The PDK used here is IHP SG13G2 with a modified .lib file: the timing, capacitance and power values were changed, while the .lef, .gds and wire RC files are unchanged. All results below are for the modified .lib, and differ from what the original PDK gives.

**src/rtl/decode_serial_splitter.sv**
```systemverilog
// Buffers one decoded group and replays it to rename as compacted sub-groups.
// Each serialized op is isolated in lane 0; all other op runs stay packed together.
module decode_serial_splitter #(
    parameter int WIDTH = 4,
    parameter int OP_W  = 64,
    parameter int CNT_W = 16
) (
    input  logic                  clk,
    input  logic                  rst,
    input  logic                  stall,
    input  logic                  clear,
    input  logic [WIDTH-1:0]      in_valid,
    input  logic [WIDTH-1:0]      in_serialized,
    input  logic [WIDTH*OP_W-1:0] in_op,
    output logic                  in_ready,
    output logic [WIDTH-1:0]      out_valid,
    output logic [WIDTH-1:0]      out_serialized,
    output logic [WIDTH*OP_W-1:0] out_op,
    output logic                  busy,
    output logic [CNT_W-1:0]      split_count
);

    localparam int IW = $clog2(WIDTH);
    localparam int HW = IW + 1;

    logic [WIDTH-1:0] buf_valid;
    logic [WIDTH-1:0] buf_ser;
    logic [OP_W-1:0]  buf_op [WIDTH];
    logic [HW-1:0]    head;
    logic [HW-1:0]    n;
    logic [HW-1:0]    sel_end;
    logic [HW-1:0]    span;
    logic             last;
    logic             accept;
    logic             in_split;

    always_comb begin
        n = '0;
        for (int i = 0; i < WIDTH; i++) n = n + HW'(buf_valid[i]);
    end

    assign busy = head < n;

    // A serialized head goes out alone; otherwise stop just before the next serialized op.
    always_comb begin
        sel_end = n;
        if (busy && buf_ser[IW'(head)]) begin
            sel_end = head + HW'(1);
        end else begin
            for (int j = WIDTH - 1; j > 0; j--) begin
                if (HW'(j) > head && buf_ser[j] && buf_valid[j]) sel_end = HW'(j);
            end
        end
    end

    assign last     = busy && (sel_end == n);
    assign in_ready = !clear && !stall && (!busy || last);
    assign accept   = (|in_valid) && in_ready;

    // With contiguous valids, a group splits exactly when it has a serialized op and another op.
    assign in_split = (|(in_serialized & in_valid)) && in_valid[1];

    always_comb begin
        out_valid      = '0;
        out_serialized = '0;
        out_op         = '0;
        span           = sel_end - head;
        for (int k = 0; k < WIDTH; k++) begin
            if (busy && HW'(k) < span) begin
                out_valid[k]               = 1'b1;
                out_serialized[k]          = buf_ser[IW'(head + HW'(k))];
                out_op[k*OP_W +: OP_W]     = buf_op[IW'(head + HW'(k))];
            end
        end
    end

    always_ff @(posedge clk) begin
        if (rst) begin
            buf_valid   <= '0;
            buf_ser     <= '0;
            head        <= '0;
            split_count <= '0;
        end else if (clear) begin
            buf_valid <= '0;
            head      <= '0;
        end else if (accept) begin
            buf_valid <= in_valid;
            buf_ser   <= in_serialized & in_valid;
            head      <= '0;
            if (in_split && split_count != '1) split_count <= split_count + CNT_W'(1);
        end else if (busy && !stall) begin
            if (last) begin
                buf_valid <= '0;
                head      <= '0;
            end else begin
                head <= sel_end;
            end
        end
    end

    // NOTE: payload storage is qualified by buf_valid, so it needs no reset and stays plain flops.
    always_ff @(posedge clk) begin
        if (accept) begin
            for (int i = 0; i < WIDTH; i++) buf_op[i] <= in_op[i*OP_W +: OP_W];
        end
    end

`ifndef SYNTHESIS
    always @(posedge clk) begin
        if (!rst) begin
            assert ((in_valid & (in_valid + WIDTH'(1))) == '0)
                else $error("in_valid not contiguous: %b", in_valid);
            assert (out_serialized[WIDTH-1:1] == '0)
                else $error("serialized op outside lane 0: %b", out_serialized);
            assert (!(out_serialized[0] && out_valid[1]))
                else $error("serialized op shares its sub-group: %b", out_valid);
        end
    end
`endif

endmodule

```
**config.mk**
```make
export PLATFORM = ihp-sg13g2
export DESIGN_NAME = decode_serial_splitter
export DESIGN_NICKNAME = d
export VERILOG_FILES = /design/src/rtl/decode_serial_splitter.sv
export SDC_FILE = /design/constraint.sdc
export NUM_CORES = 1
export LEC_CHECK = 0
export BUFFER_PORTS_ARGS = -buffer_cell sg13g2_buf_2
export CAP_MARGIN = 5
export CORE_ASPECT_RATIO = 1.1
export CORE_MARGIN = 20
export CORE_UTILIZATION = 56
export DETAILED_ROUTE_END_ITERATION = 8
export GPL_ROUTABILITY_DRIVEN = 0
export LIB_FILES = /design/modified/sg13g2_stdcell_typ_1p20V_25C.lib
export PLACE_DENSITY_LB_ADDON = 0.1
export SLEW_MARGIN = 20
export SYNTH_ARGS = -nofsm -noshare
export SYNTH_HDL_FRONTEND = slang
export SYNTH_SLANG_ARGS = --single-unit
```
**constraint.sdc**
```tcl
create_clock -name clk -period 2.66 [get_ports clk]
set_clock_uncertainty 0.05 [all_clocks]
set_input_delay 0.133 -clock clk [delete_from_list [all_inputs] [get_ports clk]]
set_output_delay 0.133 -clock clk [all_outputs]
set_load 0.1 [all_outputs]
```
**ihp-sg13g2_excerpts/config.mk**
```make
# Excerpt of ihp-sg13g2/config.mk
# The design's config.mk overrides what is set with ?=.
export DONT_USE_CELLS += \
sg13g2_lgcp_1 \
sg13g2_sighold \
sg13g2_slgcp_1 \
sg13g2_dfrbp_2
export IO_PLACER_V ?= Metal2
export IO_PLACER_H ?= Metal3
export CORE_MARGIN ?= 17.5
export PLACE_DENSITY ?= 0.65
export MIN_ROUTING_LAYER    ?= Metal2
export MAX_ROUTING_LAYER    ?= Metal5
```
**ihp-sg13g2_excerpts/tech.lef**
```lef
# Excerpt of ihp-sg13g2/lef/sg13g2_tech.lef
LAYER Metal1
  TYPE ROUTING ;
  DIRECTION HORIZONTAL ;
  PITCH 0.42 ;
  WIDTH 0.16 ;
END Metal1
LAYER Metal2
  TYPE ROUTING ;
  DIRECTION VERTICAL ;
  PITCH 0.48 ;
  WIDTH 0.20 ;
END Metal2
LAYER Metal3
  TYPE ROUTING ;
  DIRECTION HORIZONTAL ;
  PITCH 0.42 ;
  WIDTH 0.20 ;
END Metal3
LAYER Metal4
  TYPE ROUTING ;
  DIRECTION VERTICAL ;
  PITCH 0.48 ;
  WIDTH 0.20 ;
END Metal4
LAYER Metal5
  TYPE ROUTING ;
  DIRECTION HORIZONTAL ;
  PITCH 0.42 ;
  WIDTH 0.20 ;
END Metal5
# Excerpt of ihp-sg13g2/lef/sg13g2_stdcell.lef
SITE CoreSite
  CLASS CORE ;
  SIZE 0.48 BY 3.78 ;
END CoreSite
```
**ihp-sg13g2_excerpts/setRC.tcl**
```tcl
# Excerpt of ihp-sg13g2/setRC.tcl
# kohm/um and pF/um, for estimates until the routed wires are extracted.
set_layer_rc -layer Metal2 -resistance 2.53519E-03 -capacitance 1.69121E-04
set_layer_rc -layer Metal3 -resistance 1.54329E-03 -capacitance 1.82832E-04
set_layer_rc -layer Metal4 -resistance 6.31424E-04 -capacitance 1.66454E-04
set_layer_rc -layer Metal5 -resistance 6.84051E-04 -capacitance 8.57431E-05
set_wire_rc -signal -resistance 2.07259E-03 -capacitance 1.73072E-04
set_wire_rc -clock -resistance 2.48603E-03 -capacitance 1.44812E-04
```
**ihp-sg13g2_excerpts/modified/cells.lib**
```liberty
/* Modified .lib (not the original IHP SG13G2 values) */
/* An excerpt, not the whole library; the values are the modified ones that the flow read. It holds,
   for a selection of cell families, the type with the most instances after synthesis of run 1. Some
   cells of the worst setup path after layout of run 1 are included. Delay tables are given for some
   arcs of that path, cut to the rows and columns near its slews and loads. Where several tables fit
   an arc's edges, the slowest sets its delay; tables that set no delay on this path are left out.
   The other tables are samples, cut to their first index points. Other cells, attributes and tables
   are omitted. */
/* /design/modified/sg13g2_stdcell_typ_1p20V_25C.lib (modified) */
library (sg13g2_stdcell_typ_1p20V_25C) {
  delay_model : table_lookup;
  capacitive_load_unit (1,pf);
  leakage_power_unit : "1pW";
  time_unit : "1ns";
  voltage_unit : "1V";
  nom_voltage : 1.2;
  power_lut_template (POWER_7x7ds1) {
    variable_1 : input_transition_time;
    variable_2 : total_output_net_capacitance;
  }
  lu_table_template (TIMING_DELAY_7x7ds1) {
    variable_1 : input_net_transition;
    variable_2 : total_output_net_capacitance;
  }
  power_lut_template (passive_POWER_7x1ds1) {
    variable_1 : input_transition_time;
  }
  cell (sg13g2_a21oi_1) {
    area : 9.072;
    cell_leakage_power : 98.4502;
    pin (Y) {
      direction : "output";
      function : "!((A1*A2)+B1)";
    }
    pin (A1) {
      direction : "input";
      capacitance : 0.002381;
    }
    pin (A2) {
      direction : "input";
      capacitance : 0.0024091;
    }
    pin (B1) {
      direction : "input";
      capacitance : 0.00227385;
    }
  }
  cell (sg13g2_a21oi_2) {
    area : 14.5152;
    pin (Y) {
      direction : "output";
      function : "!((A1*A2)+B1)";
      timing () {
        related_pin : "A1";
        timing_sense : negative_unate;
        timing_type : combinational;
        cell_fall (TIMING_DELAY_7x7ds1) {
          index_1 ("0.0186, 0.0966");
          index_2 ("0.001, 0.0468, 0.078");
          values ( \
            "0.0332069, 0.122939, 0.181999", \
            "0.058626, 0.161607, 0.221092" \
          );
        }
      }
    }
    pin (A1) {
      direction : "input";
      capacitance : 0.0045923;
    }
    pin (A2) {
      direction : "input";
      capacitance : 0.00480342;
    }
    pin (B1) {
      direction : "input";
      capacitance : 0.00445569;
    }
  }
  cell (sg13g2_and2_1) {
    area : 9.072;
    cell_leakage_power : 115.592;
    pin (X) {
      direction : "output";
      function : "(A*B)";
      timing () {
        related_pin : "A";
        timing_sense : positive_unate;
        timing_type : combinational;
        cell_rise (TIMING_DELAY_7x7ds1) {
          index_1 ("0.0186, 0.0966, 0.174");
          index_2 ("0.001, 0.0234, 0.039");
          values ( \
            "0.0815459, 0.166151, 0.219906", \
            "0.121139, 0.206941, 0.260603", \
            "0.147122, 0.23394, 0.287879" \
          );
        }
      }
    }
    pin (A) {
      direction : "input";
      capacitance : 0.00244086;
    }
    pin (B) {
      direction : "input";
      capacitance : 0.00243468;
    }
  }
  cell (sg13g2_buf_1) {
    area : 7.2576;
    cell_leakage_power : 150.031;
    pin (X) {
      direction : "output";
      function : "A";
      internal_power () {
        related_pin : "A";
        rise_power (POWER_7x7ds1) {
          index_1 ("0.0186, 0.0966, 0.174");
          index_2 ("0.001, 0.0234");
          values ( \
            "0.010286, 0.011024", \
            "0.00979749, 0.0104024", \
            "0.00986587, 0.0103096" \
          );
        }
      }
    }
    pin (A) {
      direction : "input";
      capacitance : 0.00226339;
    }
  }
  cell (sg13g2_buf_2) {
    area : 9.072;
    pin (X) {
      direction : "output";
      function : "A";
      timing () {
        related_pin : "A";
        timing_sense : positive_unate;
        timing_type : combinational;
        cell_fall (TIMING_DELAY_7x7ds1) {
          index_1 ("0.0186, 0.0966, 0.174");
          index_2 ("0.001, 0.0468");
          values ( \
            "0.0744782, 0.149533", \
            "0.118741, 0.195382", \
            "0.147842, 0.226807" \
          );
        }
      }
    }
    pin (A) {
      direction : "input";
      capacitance : 0.00261926;
    }
  }
  cell (sg13g2_dfrbpq_1) {
    area : 48.9888;
    cell_leakage_power : 648.355;
    pin (Q) {
      direction : "output";
      function : "IQ";
    }
    pin (CLK) {
      direction : "input";
      capacitance : 0.00216035;
      internal_power () {
        rise_power (passive_POWER_7x1ds1) {
          index_1 ("0.0186, 0.0966, 0.174");
          values ( \
            "0.0165702, 0.0159907, 0.0160303" \
          );
        }
      }
    }
    pin (D) {
      direction : "input";
      capacitance : 0.0011073;
    }
    pin (RESET_B) {
      direction : "input";
      capacitance : 0.00396759;
    }
    ff (IQ,IQN) {
      clear : "RESET_B'";
      clocked_on : "CLK";
      next_state : "D";
    }
  }
  cell (sg13g2_dfrbpq_2) {
    area : 50.8032;
    pin (Q) {
      direction : "output";
      function : "IQ";
      timing () {
        related_pin : "CLK";
        timing_sense : non_unate;
        timing_type : rising_edge;
        cell_fall (TIMING_DELAY_7x7ds1) {
          index_1 ("0.0186, 0.0966, 0.174");
          index_2 ("0.001, 0.0468, 0.078");
          values ( \
            "0.153452, 0.210835, 0.24309", \
            "0.188023, 0.24534, 0.277629", \
            "0.211313, 0.268625, 0.300918" \
          );
        }
      }
    }
    pin (CLK) {
      direction : "input";
      capacitance : 0.00216767;
    }
    pin (D) {
      direction : "input";
      capacitance : 0.00111016;
    }
    pin (RESET_B) {
      direction : "input";
      capacitance : 0.00400196;
    }
    ff (IQ,IQN) {
      clear : "RESET_B'";
      clocked_on : "CLK";
      next_state : "D";
    }
  }
  cell (sg13g2_inv_1) {
    area : 5.4432;
    cell_leakage_power : 97.0249;
    pin (Y) {
      direction : "output";
      function : "!(A)";
      timing () {
        related_pin : "A";
        timing_sense : negative_unate;
        timing_type : combinational;
        cell_rise (TIMING_DELAY_7x7ds1) {
          index_1 ("0.0186, 0.0966");
          index_2 ("0.001, 0.0234");
          values ( \
            "0.0238551, 0.0984804", \
            "0.0462067, 0.14776" \
          );
        }
      }
    }
    pin (A) {
      direction : "input";
      capacitance : 0.00212191;
    }
  }
  cell (sg13g2_mux2_1) {
    area : 18.144;
    cell_leakage_power : 209.388;
    pin (X) {
      direction : "output";
      function : "(!S*A0)+(S*A1)";
      timing () {
        related_pin : "A0";
        timing_sense : positive_unate;
        timing_type : combinational;
        cell_rise (TIMING_DELAY_7x7ds1) {
          index_1 ("0.0186, 0.0966");
          index_2 ("0.001, 0.0234");
          values ( \
            "0.0948702, 0.179673", \
            "0.137516, 0.222718" \
          );
        }
      }
      internal_power () {
        related_pin : "S";
        rise_power (POWER_7x7ds1) {
          index_1 ("0.0186, 0.0966, 0.174");
          index_2 ("0.001, 0.0234");
          values ( \
            "0.0166105, 0.017307", \
            "0.0164433, 0.0171045", \
            "0.0163862, 0.0169179" \
          );
        }
      }
    }
    pin (A0) {
      direction : "input";
      capacitance : 0.00291958;
    }
    pin (A1) {
      direction : "input";
      capacitance : 0.00302884;
    }
    pin (S) {
      direction : "input";
      capacitance : 0.00530283;
    }
  }
  cell (sg13g2_nand3_1) {
    area : 9.072;
    cell_leakage_power : 69.7478;
    pin (Y) {
      direction : "output";
      function : "!(A*B*C)";
      timing () {
        related_pin : "B";
        timing_sense : negative_unate;
        timing_type : combinational;
        cell_rise (TIMING_DELAY_7x7ds1) {
          index_1 ("0.0186, 0.0966, 0.174");
          index_2 ("0.001, 0.0234");
          values ( \
            "0.0395798, 0.124748", \
            "0.076443, 0.182807", \
            "0.0966546, 0.229683" \
          );
        }
      }
    }
    pin (A) {
      direction : "input";
      capacitance : 0.00270698;
    }
    pin (B) {
      direction : "input";
      capacitance : 0.00282892;
    }
    pin (C) {
      direction : "input";
      capacitance : 0.00280042;
    }
  }
  cell (sg13g2_nor2b_1) {
    area : 9.072;
    cell_leakage_power : 117.232;
    pin (Y) {
      direction : "output";
      function : "!(A+!B_N)";
    }
    pin (A) {
      direction : "input";
      capacitance : 0.00228031;
    }
    pin (B_N) {
      direction : "input";
      capacitance : 0.00176743;
    }
  }
  cell (sg13g2_nor2b_2) {
    area : 12.7008;
    pin (Y) {
      direction : "output";
      function : "!(A+!B_N)";
      timing () {
        related_pin : "A";
        timing_sense : negative_unate;
        timing_type : combinational;
        cell_rise (TIMING_DELAY_7x7ds1) {
          index_1 ("0.0186, 0.0966, 0.174");
          index_2 ("0.001, 0.0468");
          values ( \
            "0.0227342, 0.123519", \
            "0.0379659, 0.14966", \
            "0.0456604, 0.174508" \
          );
        }
      }
    }
    pin (A) {
      direction : "input";
      capacitance : 0.00442389;
    }
    pin (B_N) {
      direction : "input";
      capacitance : 0.00209077;
    }
  }
  cell (sg13g2_o21ai_1) {
    area : 9.072;
    cell_leakage_power : 165.898;
    pin (Y) {
      direction : "output";
      function : "!((A1+A2)*B1)";
      timing () {
        related_pin : "A1";
        timing_sense : negative_unate;
        timing_type : combinational;
        cell_rise (TIMING_DELAY_7x7ds1) {
          index_1 ("0.0186, 0.0966");
          index_2 ("0.001, 0.0234, 0.039");
          values ( \
            "0.0815466, 0.272825, 0.4038", \
            "0.116325, 0.312359, 0.44368" \
          );
        }
      }
    }
    pin (A1) {
      direction : "input";
      capacitance : 0.0028321;
    }
    pin (A2) {
      direction : "input";
      capacitance : 0.0028061;
    }
    pin (B1) {
      direction : "input";
      capacitance : 0.00269609;
    }
  }
  cell (sg13g2_or2_1) {
    area : 9.072;
    cell_leakage_power : 91.916;
    pin (X) {
      direction : "output";
      function : "(A+B)";
    }
    pin (A) {
      direction : "input";
      capacitance : 0.00222187;
    }
    pin (B) {
      direction : "input";
      capacitance : 0.00206741;
    }
  }
  cell (sg13g2_or3_2) {
    area : 14.5152;
    pin (X) {
      direction : "output";
      function : "(A+B+C)";
      timing () {
        related_pin : "B";
        timing_sense : positive_unate;
        timing_type : combinational;
        cell_fall (TIMING_DELAY_7x7ds1) {
          index_1 ("0.0186, 0.0966, 0.174");
          index_2 ("0.001, 0.0468, 0.078");
          values ( \
            "0.157384, 0.2456, 0.285005", \
            "0.185222, 0.273755, 0.313642", \
            "0.20813, 0.297272, 0.337158" \
          );
        }
      }
    }
    pin (A) {
      direction : "input";
      capacitance : 0.00232712;
    }
    pin (B) {
      direction : "input";
      capacitance : 0.00226939;
    }
    pin (C) {
      direction : "input";
      capacitance : 0.00215704;
    }
  }
  cell (sg13g2_tiehi) {
    area : 7.2576;
    cell_leakage_power : 57.4854;
    pin (L_HI) {
      direction : "output";
      function : "1";
    }
  }
  cell (sg13g2_xnor2_1) {
    area : 14.5152;
    cell_leakage_power : 241.511;
    pin (Y) {
      direction : "output";
      function : "!(A^B)";
      timing () {
        related_pin : "B";
        timing_sense : positive_unate;
        timing_type : combinational;
        when : "A";
        cell_fall (TIMING_DELAY_7x7ds1) {
          index_1 ("0.0186, 0.0966, 0.174");
          index_2 ("0.001, 0.0234");
          values ( \
            "0.0697817, 0.158294", \
            "0.100839, 0.191692", \
            "0.121006, 0.212981" \
          );
        }
      }
    }
    pin (A) {
      direction : "input";
      capacitance : 0.0059591;
    }
    pin (B) {
      direction : "input";
      capacitance : 0.00539361;
    }
  }
}
```
# results with the modified .lib
The excerpt's cells in the synthesized netlist of run 1
Instances and area
  buf_1: count 303, area of all instances 2199.1 sq um
  dfrbpq_1: count 285, area of all instances 13961.8 sq um
  mux2_1: count 272, area of all instances 4935.2 sq um
  nor2b_1: count 198, area of all instances 1796.3 sq um
  and2_1: count 75, area of all instances 680.4 sq um
  buf_2: count 65, area of all instances 589.7 sq um
  inv_1: count 23, area of all instances 125.2 sq um
  a21oi_1: count 18, area of all instances 163.3 sq um
  o21ai_1: count 13, area of all instances 117.9 sq um
  nand3_1: count 12, area of all instances 108.9 sq um
  or2_1: count 5, area of all instances 45.4 sq um
  xnor2_1: count 4, area of all instances 58.1 sq um
  a21oi_2: count 1, area of all instances 14.5 sq um
  or3_2: count 1, area of all instances 14.5 sq um
  tiehi: count 1, area of all instances 7.3 sq um
  types not in the excerpt (23): count 416, area of all instances 12060.3 sq um
  all cells: count 1692, area of all instances 36877.7 sq um

Slew, load and delay along the final worst setup path of run 1
Loads are pin plus wire capacitance. Wire resistance can move a delay away from a plain table lookup.
Launch
  path kind: register to output
  clock arrival at the launching flip-flop: 0.3941 ns
Arcs
  dfrbpq_2: pins CLK -> Q, edges rise -> fall, input wire delay 0.0000 ns, input slew 0.0325 ns, fanout 4, output load 0.0224 pF, arc delay 0.1862 ns
  buf_8: pins A -> X, edges fall -> fall, input wire delay 0.0003 ns, input slew 0.0431 ns, fanout 2, output load 0.0133 pF, arc delay 0.0964 ns
  xnor2_1: pins B -> Y, edges fall -> fall, input wire delay 0.0001 ns, input slew 0.0260 ns, fanout 1, output load 0.0095 pF, arc delay 0.1064 ns
  xnor2_1: pins B -> Y, edges fall -> fall, input wire delay 0.0001 ns, input slew 0.0744 ns, fanout 3, output load 0.0195 pF, arc delay 0.1663 ns
  buf_2: pins A -> X, edges fall -> fall, input wire delay 0.0004 ns, input slew 0.1337 ns, fanout 2, output load 0.0077 pF, arc delay 0.1441 ns
  o21ai_1: pins A1 -> Y, edges fall -> rise, input wire delay 0.0000 ns, input slew 0.0354 ns, fanout 3, output load 0.0113 pF, arc delay 0.1778 ns
  buf_2: pins A -> X, edges rise -> rise, input wire delay 0.0001 ns, input slew 0.1753 ns, fanout 2, output load 0.0106 pF, arc delay 0.1625 ns
  o21ai_1: pins A1 -> Y, edges rise -> fall, input wire delay 0.0001 ns, input slew 0.0474 ns, fanout 3, output load 0.0183 pF, arc delay 0.1610 ns
  buf_1: pins A -> X, edges fall -> fall, input wire delay 0.0002 ns, input slew 0.2056 ns, fanout 1, output load 0.0049 pF, arc delay 0.1479 ns
  nand3_1: pins B -> Y, edges fall -> rise, input wire delay 0.0000 ns, input slew 0.0384 ns, fanout 1, output load 0.0091 pF, arc delay 0.0815 ns
  a21oi_2: pins A1 -> Y, edges rise -> fall, input wire delay 0.0001 ns, input slew 0.0852 ns, fanout 2, output load 0.0093 pF, arc delay 0.0732 ns
  or3_2: pins B -> X, edges fall -> fall, input wire delay 0.0001 ns, input slew 0.0512 ns, fanout 3, output load 0.0291 pF, arc delay 0.2228 ns
  buf_8: pins A -> X, edges fall -> fall, input wire delay 0.0006 ns, input slew 0.0798 ns, fanout 4, output load 0.0648 pF, arc delay 0.1393 ns
  buf_16: pins A -> X, edges fall -> fall, input wire delay 0.0016 ns, input slew 0.0491 ns, fanout 7, output load 0.0935 pF, arc delay 0.1131 ns
  buf_16: pins A -> X, edges fall -> fall, input wire delay 0.0044 ns, input slew 0.0413 ns, fanout 7, output load 0.0500 pF, arc delay 0.1007 ns
  nor2b_2: pins A -> Y, edges fall -> rise, input wire delay 0.0002 ns, input slew 0.0311 ns, fanout 1, output load 0.0236 pF, arc delay 0.0754 ns
  buf_8: pins A -> X, edges rise -> rise, input wire delay 0.0008 ns, input slew 0.0833 ns, fanout 1, output load 0.1088 pF, arc delay 0.1569 ns
End of the path
  data arrival time: 2.7175 ns
  required time: 2.4770 ns
  setup slack: -0.2405 ns

# results with the modified .lib
==> impl_results.md, run 1 <==
- Cell internal pwr: ~18 mW
- Commonest cells in the netlist: buf_1, dfrbpq_1, mux2_1
- Pwr dens: 389 nW/um2
- Crit. Startpoint: buf_valid[0]$_SDFFE_PP0P_
- RR Startpoint: buf_valid[0]$_SDFFE_PP0P_
- Area contributors post-synth: dfrbpq_1, mux4_1, mux2_1
- Via/cell ratio: roughly 7
- CP endpoint kind: output pin
- Crit Path Class: reg -> out
- Well Taps: 0
- Routed len/inst: ~44 um
- Place WS: -180 ps
- Remaining global-route overflow: 0
- Tot Pwr: between 20 and 25 mW
- Fill cell count: between 1.5k and 2k
- Unrepaired setup endpoints after global routing: true
- Seq pwr share: around half
- Sink Count: around 290
- Worst-path clk slew: roughly 30 ps
- Worst vdd ir: around 3.9 mV
- Via count: ~18k
- Slew HR: 79.7%
- Max incr delay on CP: 220 ps
- Metal2 wire length: around 63 mm
- Root Driver: buf_8
- CP startpoint kind: flip-flop
- Reg-to-reg slack, setup: around 80 ps
- Sequential share of the synthesized area: 37.9%
- Max cap viols: 0
- Max clock buf depth: 3
- Drt total wl: around 120 mm
- Crit-path cells: buf_8 > xnor2_1 > xnor2_1 > buf_2 > o21ai_1 > buf_2 > o21ai_1 > buf_1 > nand3_1 > a21oi_2 > or3_2 > buf_8 > buf_16 > buf_16 > nor2b_2 > buf_8
- Largest net degree at the start of global routing: 9
- Hold slack final: around 50 ps
- Die Y-Extent: 309 um
- CTS Buf Count: 45
- Total of warnings raised by yosys: 1
- #FFs+latches synth: 285
- CTS tree: built
- Antenna Nets Post-Route: 0
- CP required: about 2500 ps
- Setup Viol. Count Final: around 190
- Clock power frac: between 20% and 30%
- Critical path arrival: ~2700 ps
- Worst path depth: 16
- Setup TNS: -26700 ps
- Multi-input logic area: 19700 um2
- Final Instance Area: ~55000 um2
- Delay-heaviest family, CP: buffers and inverters
- Most common cell in the netlist: buf_1
- Crit path capture: out_op[92]
- Fin nets: 2947
- CP bufs+invs: 8
- Port-buffer cells: around 550
- Routed wl Metal3: about 45 mm
- Dominant synthesized flop cell: dfrbpq_1
- Core area: approximately 65000 um2
- Mapped Avg Cell Area: roughly 22 um2
- Gr usage total: between 10% and 20%
- Initial Util: 57.0%
- Final worst slack: -241 ps
- Yosys top cell area share: between 30% and 40%
- CTS H-tree depth: 3
- Critical hold path startpoint: in_serialized[2]
- Row count: 70
- Hold crit path type: in -> reg
- Die ar.: ~88000 um2
- Antenna diodes: 0
- Vias in the first global route: around 18k
- Post-Layout Cell Count: between 2k and 3k
- Yosys cell types: 38
- Gate Count Post-Synth: 1692
- FF/Latch Area: about 14000 um2
- Dpl hpwl: 71.7 mm
- Final hold violations: 0
- Static Leak: ~1500 nW
- Outcome: complete, but fails checks
- Switch share: ~16%
- Global-route wire length before repair: around 150 mm
- WL Metal4: between 8 and 9 mm
- Crit path time final: a little under 3000 ps
- Final core utilization: between 80% and 90%
- Drt pass-1 iters: 5
- Final slew viol count: 0
- # IOs: 550
- Failing checks: negative setup slack
- Crit-path most repeated cell: buf_8
- Post-route DRC: 0
- Crit share post-route: 109%
- Area Overhead vs Synth: 48.6%
- Comb pwr share: ~23%
- R2R Path End: buf_op[0][8]$_DFFE_PP_
- Worst-Margin Slew: between 500 and 600 ps
- Synth area leader: dfrbpq_1
- Die X: 285 um
- Number of max-fanout violations in the final report: 0
- Post-synthesis cell area: 36900 um2
- Post-DP Area: 43200 um2
- F_max: roughly 340 MHz
- Dpl cells: roughly 2.3k
- Starting DRT DRC Count: between 1k and 1.5k
- Slowest-stage cell, CP: or3_2
- Crit Path Max Fanout: 7
- Initial antenna violation count: 0
- Clock Latency Late Sink: roughly 400 ps
- R2R depth: 15
- P_sw: between 3 and 4 mW
- Share of cells above drive strength 1: 35.7%
layout by cell type, fill, tap and decap left out, types with 13 or more instances in the layout:
master / synthesis / routed
buf_2: 65 / 386
dfrbpq_1: 285 / 280
buf_4: 8 / 36
nor2_1: 29 / 27
mux2_1: 272 / 271
a21oi_1: 18 / 14
buf_8: 37 / 206
mux4_1: 259 / 259
inv_1: 23 / 18
nor2b_2: 0 / 186
buf_1: 303 / 121
o21ai_1: 13 / 13
buf_16: 2 / 107
dlygate4sd3_1: 0 / 264
tiehi: 1 / 285
and2_1: 75 / 74
cell families after synthesis:
logic type	count (synthesis)	synth area share (%)
and+or+nand+nor	381	9.48
DFF	285	37.9
buffers and inverters	440	10.9
xor gates and xnor gates	7	0.276
muxes	531	40.1
other	2	0.0394
AOI/OAI and AO/OA	46	1.30
layer usage:
| layer | vias to the layer above | part of all wire [%] | GRT usage [%] |
|---|---|---|---|
| Metal4 | 16 | 7.6 | 1.39 |
| Metal5 | - | 0.081 | 0 |
| Metal2 | 9180 | 54 | 42.1 |
| Metal1 | 8119 | - | - |
| Metal3 | 982 | 38 | 21.7 |
worst register-to-register path, delay by kind of cell (launching register included):
kind | cells | stage delay [ps]
AO/OA/AOI/OAI | 4 | 500
XOR/XNOR | 2 | 280
buffers and inverters | 7 | 1070
flip-flops | 1 | 190
multiplexers | 1 | 270
AND/OR/NAND/NOR | 1 | 120
area by class of cell:
type / instances / area share (%)
Inverter: 25 / 0.324
Multi-Input combinational cell: 965 / 35.9
Tie cell: 286 / 3.79
Clock inverter: 1 / 0.0199
Sequential cell: 285 / 25.5
Timing Repair Buffer: 1071 / 30.8
Clock buffer: 49 / 3.70
worst min path at each step:
stage	to	slack (ps)	depth (start not counted)
floorplan	buf_ser[0]$_SDFFE_PP0P_	200	2
detailed placement	split_count[14]$_SDFFE_PP0P_	240	2
global route	buf_ser[3]$_SDFFE_PP0P_	10	4
finish	buf_ser[2]$_SDFFE_PP0P_	50	4
CTS	buf_ser[3]$_SDFFE_PP0P_	9	4
global placement	split_count[14]$_SDFFE_PP0P_	220	2
sequential cells by signal (all words and copies together) (netlist names), named ones only:
| register | count |
|---|---|
| buf_op | 256 |
| split_count | 16 |
| buf_ser | 4 |
| buf_valid | 4 |
| head | 3 |
timing repair:
item | in CTS | in global routing
gates resized for setup | 503 | 239
hold buffers | 264 | 0
pin swaps | 25 | 15
setup endpoints to repair | 247 | 392
setup buffers | 20 | 38
hold endpoints to repair | 267 | 0
power by group through the flow:
stage	clock network (mW)	logic, mW	registers (mW)
final	5.63	4.92	10.8
after global routing	5.75	5.03	10.9
after CTS	5.57	4.55	10.7
after detailed placement	0	3.88	10.8
after global placement	0	3.86	10.7
after floorplan	0	4.09	10.2
Note: power is estimated with default switching activity, not from simulation.
==> run 2: changes to the inputs <==
- REMOVE_ABC_BUFFERS: default -> 1
# results with the modified .lib
==> impl_results.md, run 2 (same netlist as run 1, synthesis figures left out) <==
- Tot Pwr: 21.2 mW
- Static Leak: approximately 1500 nW
- Final hold violations: 0
- Port-buffer cells: around 550
- Root Driver: buf_8
- Final core utilization: ~83%
- Die Y-Extent: slightly above 300 um
- # IOs: 550
- Place WS: -20.8 ps
- Commonest non-fill, non-tap cell in the layout: buf_2
- Pwr dens: about 400 nW/um2
- Initial antenna violation count: 0
- Via count: 17.9k
- Final slew viol count: 0
- CP bufs+invs: 6
- Global-route wire length before repair: approximately 150 mm
- Largest Register: buf_op
- CTS tree: built
- Fill cell count: around 1.9k
- Core area: 64600 um2
- Gr usage total: between 10% and 20%
- Critical path arrival: between 2000 and 3000 ps
- Dpl hpwl: a little over 70 mm
- Share of cells above drive strength 1: between 30% and 40%
- Crit Path Class: reg -> out
- Failing checks: negative setup slack
- Largest net degree at the start of global routing: 9
- Worst-path clk slew: 30 ps
- Max reg flops: roughly 260
- Crit share post-route: 107%
- CP endpoint kind: output pin
- Fin nets: between 2k and 3k
- Max cap viols: 0
- CTS Buf Count: 45
- Outcome: complete, but fails checks
- Drt pass-1 iters: 5
- Hold slack final: 34.3 ps
- Hold crit path type: in -> reg
- Multi-input logic area: about 19000 um2
- Area Overhead vs Synth: 45.1%
- Clock Latency Late Sink: ~400 ps
- Slew HR: ~82%
- Final worst slack: -177 ps
- Initial Util: a little under three fifths
- Max incr delay on CP: roughly 210 ps
- CP startpoint kind: flip-flop
- Row count: 70
- Antenna diodes: 0
- Antenna Nets Post-Route: 0
- Most frequent cells in the layout: buf_2, tiehi, dfrbpq_1
- Biggest regs: buf_op: 256 flops, split_count: 16 flops
- Crit-path cells: buf_2 > or2_1 > a21o_1 > a221oi_1 > or3_2 > inv_8 > o21ai_1 > buf_1 > nand3_1 > a21oi_2 > or3_2 > buf_4 > buf_2 > nor2b_1 > buf_8
- Post-route DRC: 0
- Delay-heaviest family, CP: buffers and inverters
- Worst vdd ir: between 9 and 10 mV
- Setup Viol. Count Final: approximately 130
- Crit path time final: ~2800 ps
- Post-Layout Cell Count: ~2.7k
- Sink Count: between 200 and 300
- Routed len/inst: 42.3 um
- FF/Latch Area: between 10000 and 15000 um2
- F_max: around 350 MHz
- CTS H-tree depth: 3
- CP required: 2480 ps
- Slowest-stage cell, CP: o21ai_1
- Dpl cells: about 2.3k
- Starting DRT DRC Count: 1503
- Remaining global-route overflow: 0
- Die ar.: just under 90000 um2
- Number of max-fanout violations in the final report: 0
- Die X: around 280 um
- Crit Path Max Fanout: 7
- Via/cell ratio: between 6 and 7
- Unrepaired setup endpoints after global routing: true
- Worst-Margin Slew: about 450 ps
- Drt total wl: 113 mm
- Max clock buf depth: 3
- Well Taps: 0
- Vias in the first global route: around 18k
## run 2: cell types whose count changed in the layout (fill, tap and decap cells not counted), moves of 5 or more
cell     before  now
nor2b_1      12   94
nor2b_2     186  104
buf_4        36   60
buf_8       206  183
buf_16      107   87
buf_2       386  405
buf_1       121  116
## run 2: final timing paths
kind,cells after the start,to,slack (ps),start
worst max register to register,15,buf_op[3][59]$_DFFE_PP_,50,buf_valid[1]$_SDFFE_PP0P_
worst min register to register,2,split_count[14]$_SDFFE_PP0P_,250,split_count[14]$_SDFFE_PP0P_
worst max-delay path,15,out_op[80],-180,buf_valid[1]$_SDFFE_PP0P_
worst min-delay path,3,flip-flop,30,stall
## run 2: what timing repair did
| item | CTS | global route |
|---|---|---|
| resized for setup | 403 | 206 |
| pin swaps | 22 | 15 |
| endpoints found under the setup margin | 242 | 417 |
| gates cloned | 0 | 0 |
| setup buffers | 20 | 22 |
| hold endpoints to repair | 263 | 0 |
| hold buffers | 263 | 0 |
## run 2: per-layer routing
layer,routed length [um],global-route usage (%),vias up
Metal5,143,0,-
Metal4,8590,1.66,16
Metal3,44300,21.6,908
Metal2,60200,40.4,8912
Metal1,-,-,8109
## run 2: area by class of cell
type                            count  share of cell area, %
Clock buffer                       49                   3.79
Clock inverter                      1                 0.0203
Inverter                           25                  0.342
Multi-Input combinational cell    965                   36.1
Sequential cell                   285                   26.1
Tie cell                          286                   3.88
Timing Repair Buffer             1065                   29.7
## run 2: stage by stage
| stage | TNS, ps | instance area (um2) |
|---|---|---|
| floorplan | -4820800 | 35100 |
| global placement | 0 | 43100 |
| detailed placement | -58.9 | 43100 |
| CTS | -7130 | 52100 |
| global route | -50120 | 53500 |
| finish | -12080 | 53500 |
## run 2: report_power, final
part / switching (mW) / internal, mW
clock network: 1.25 / 4.35
registers: 0.728 / 10.1
logic: 1.30 / 3.47
total: 3.28 / 17.9
## run 2: tightest hold or removal path, cell delays in order
cell and delay (ps):
buf_2 100, o21ai_1 100, a21oi_1 80
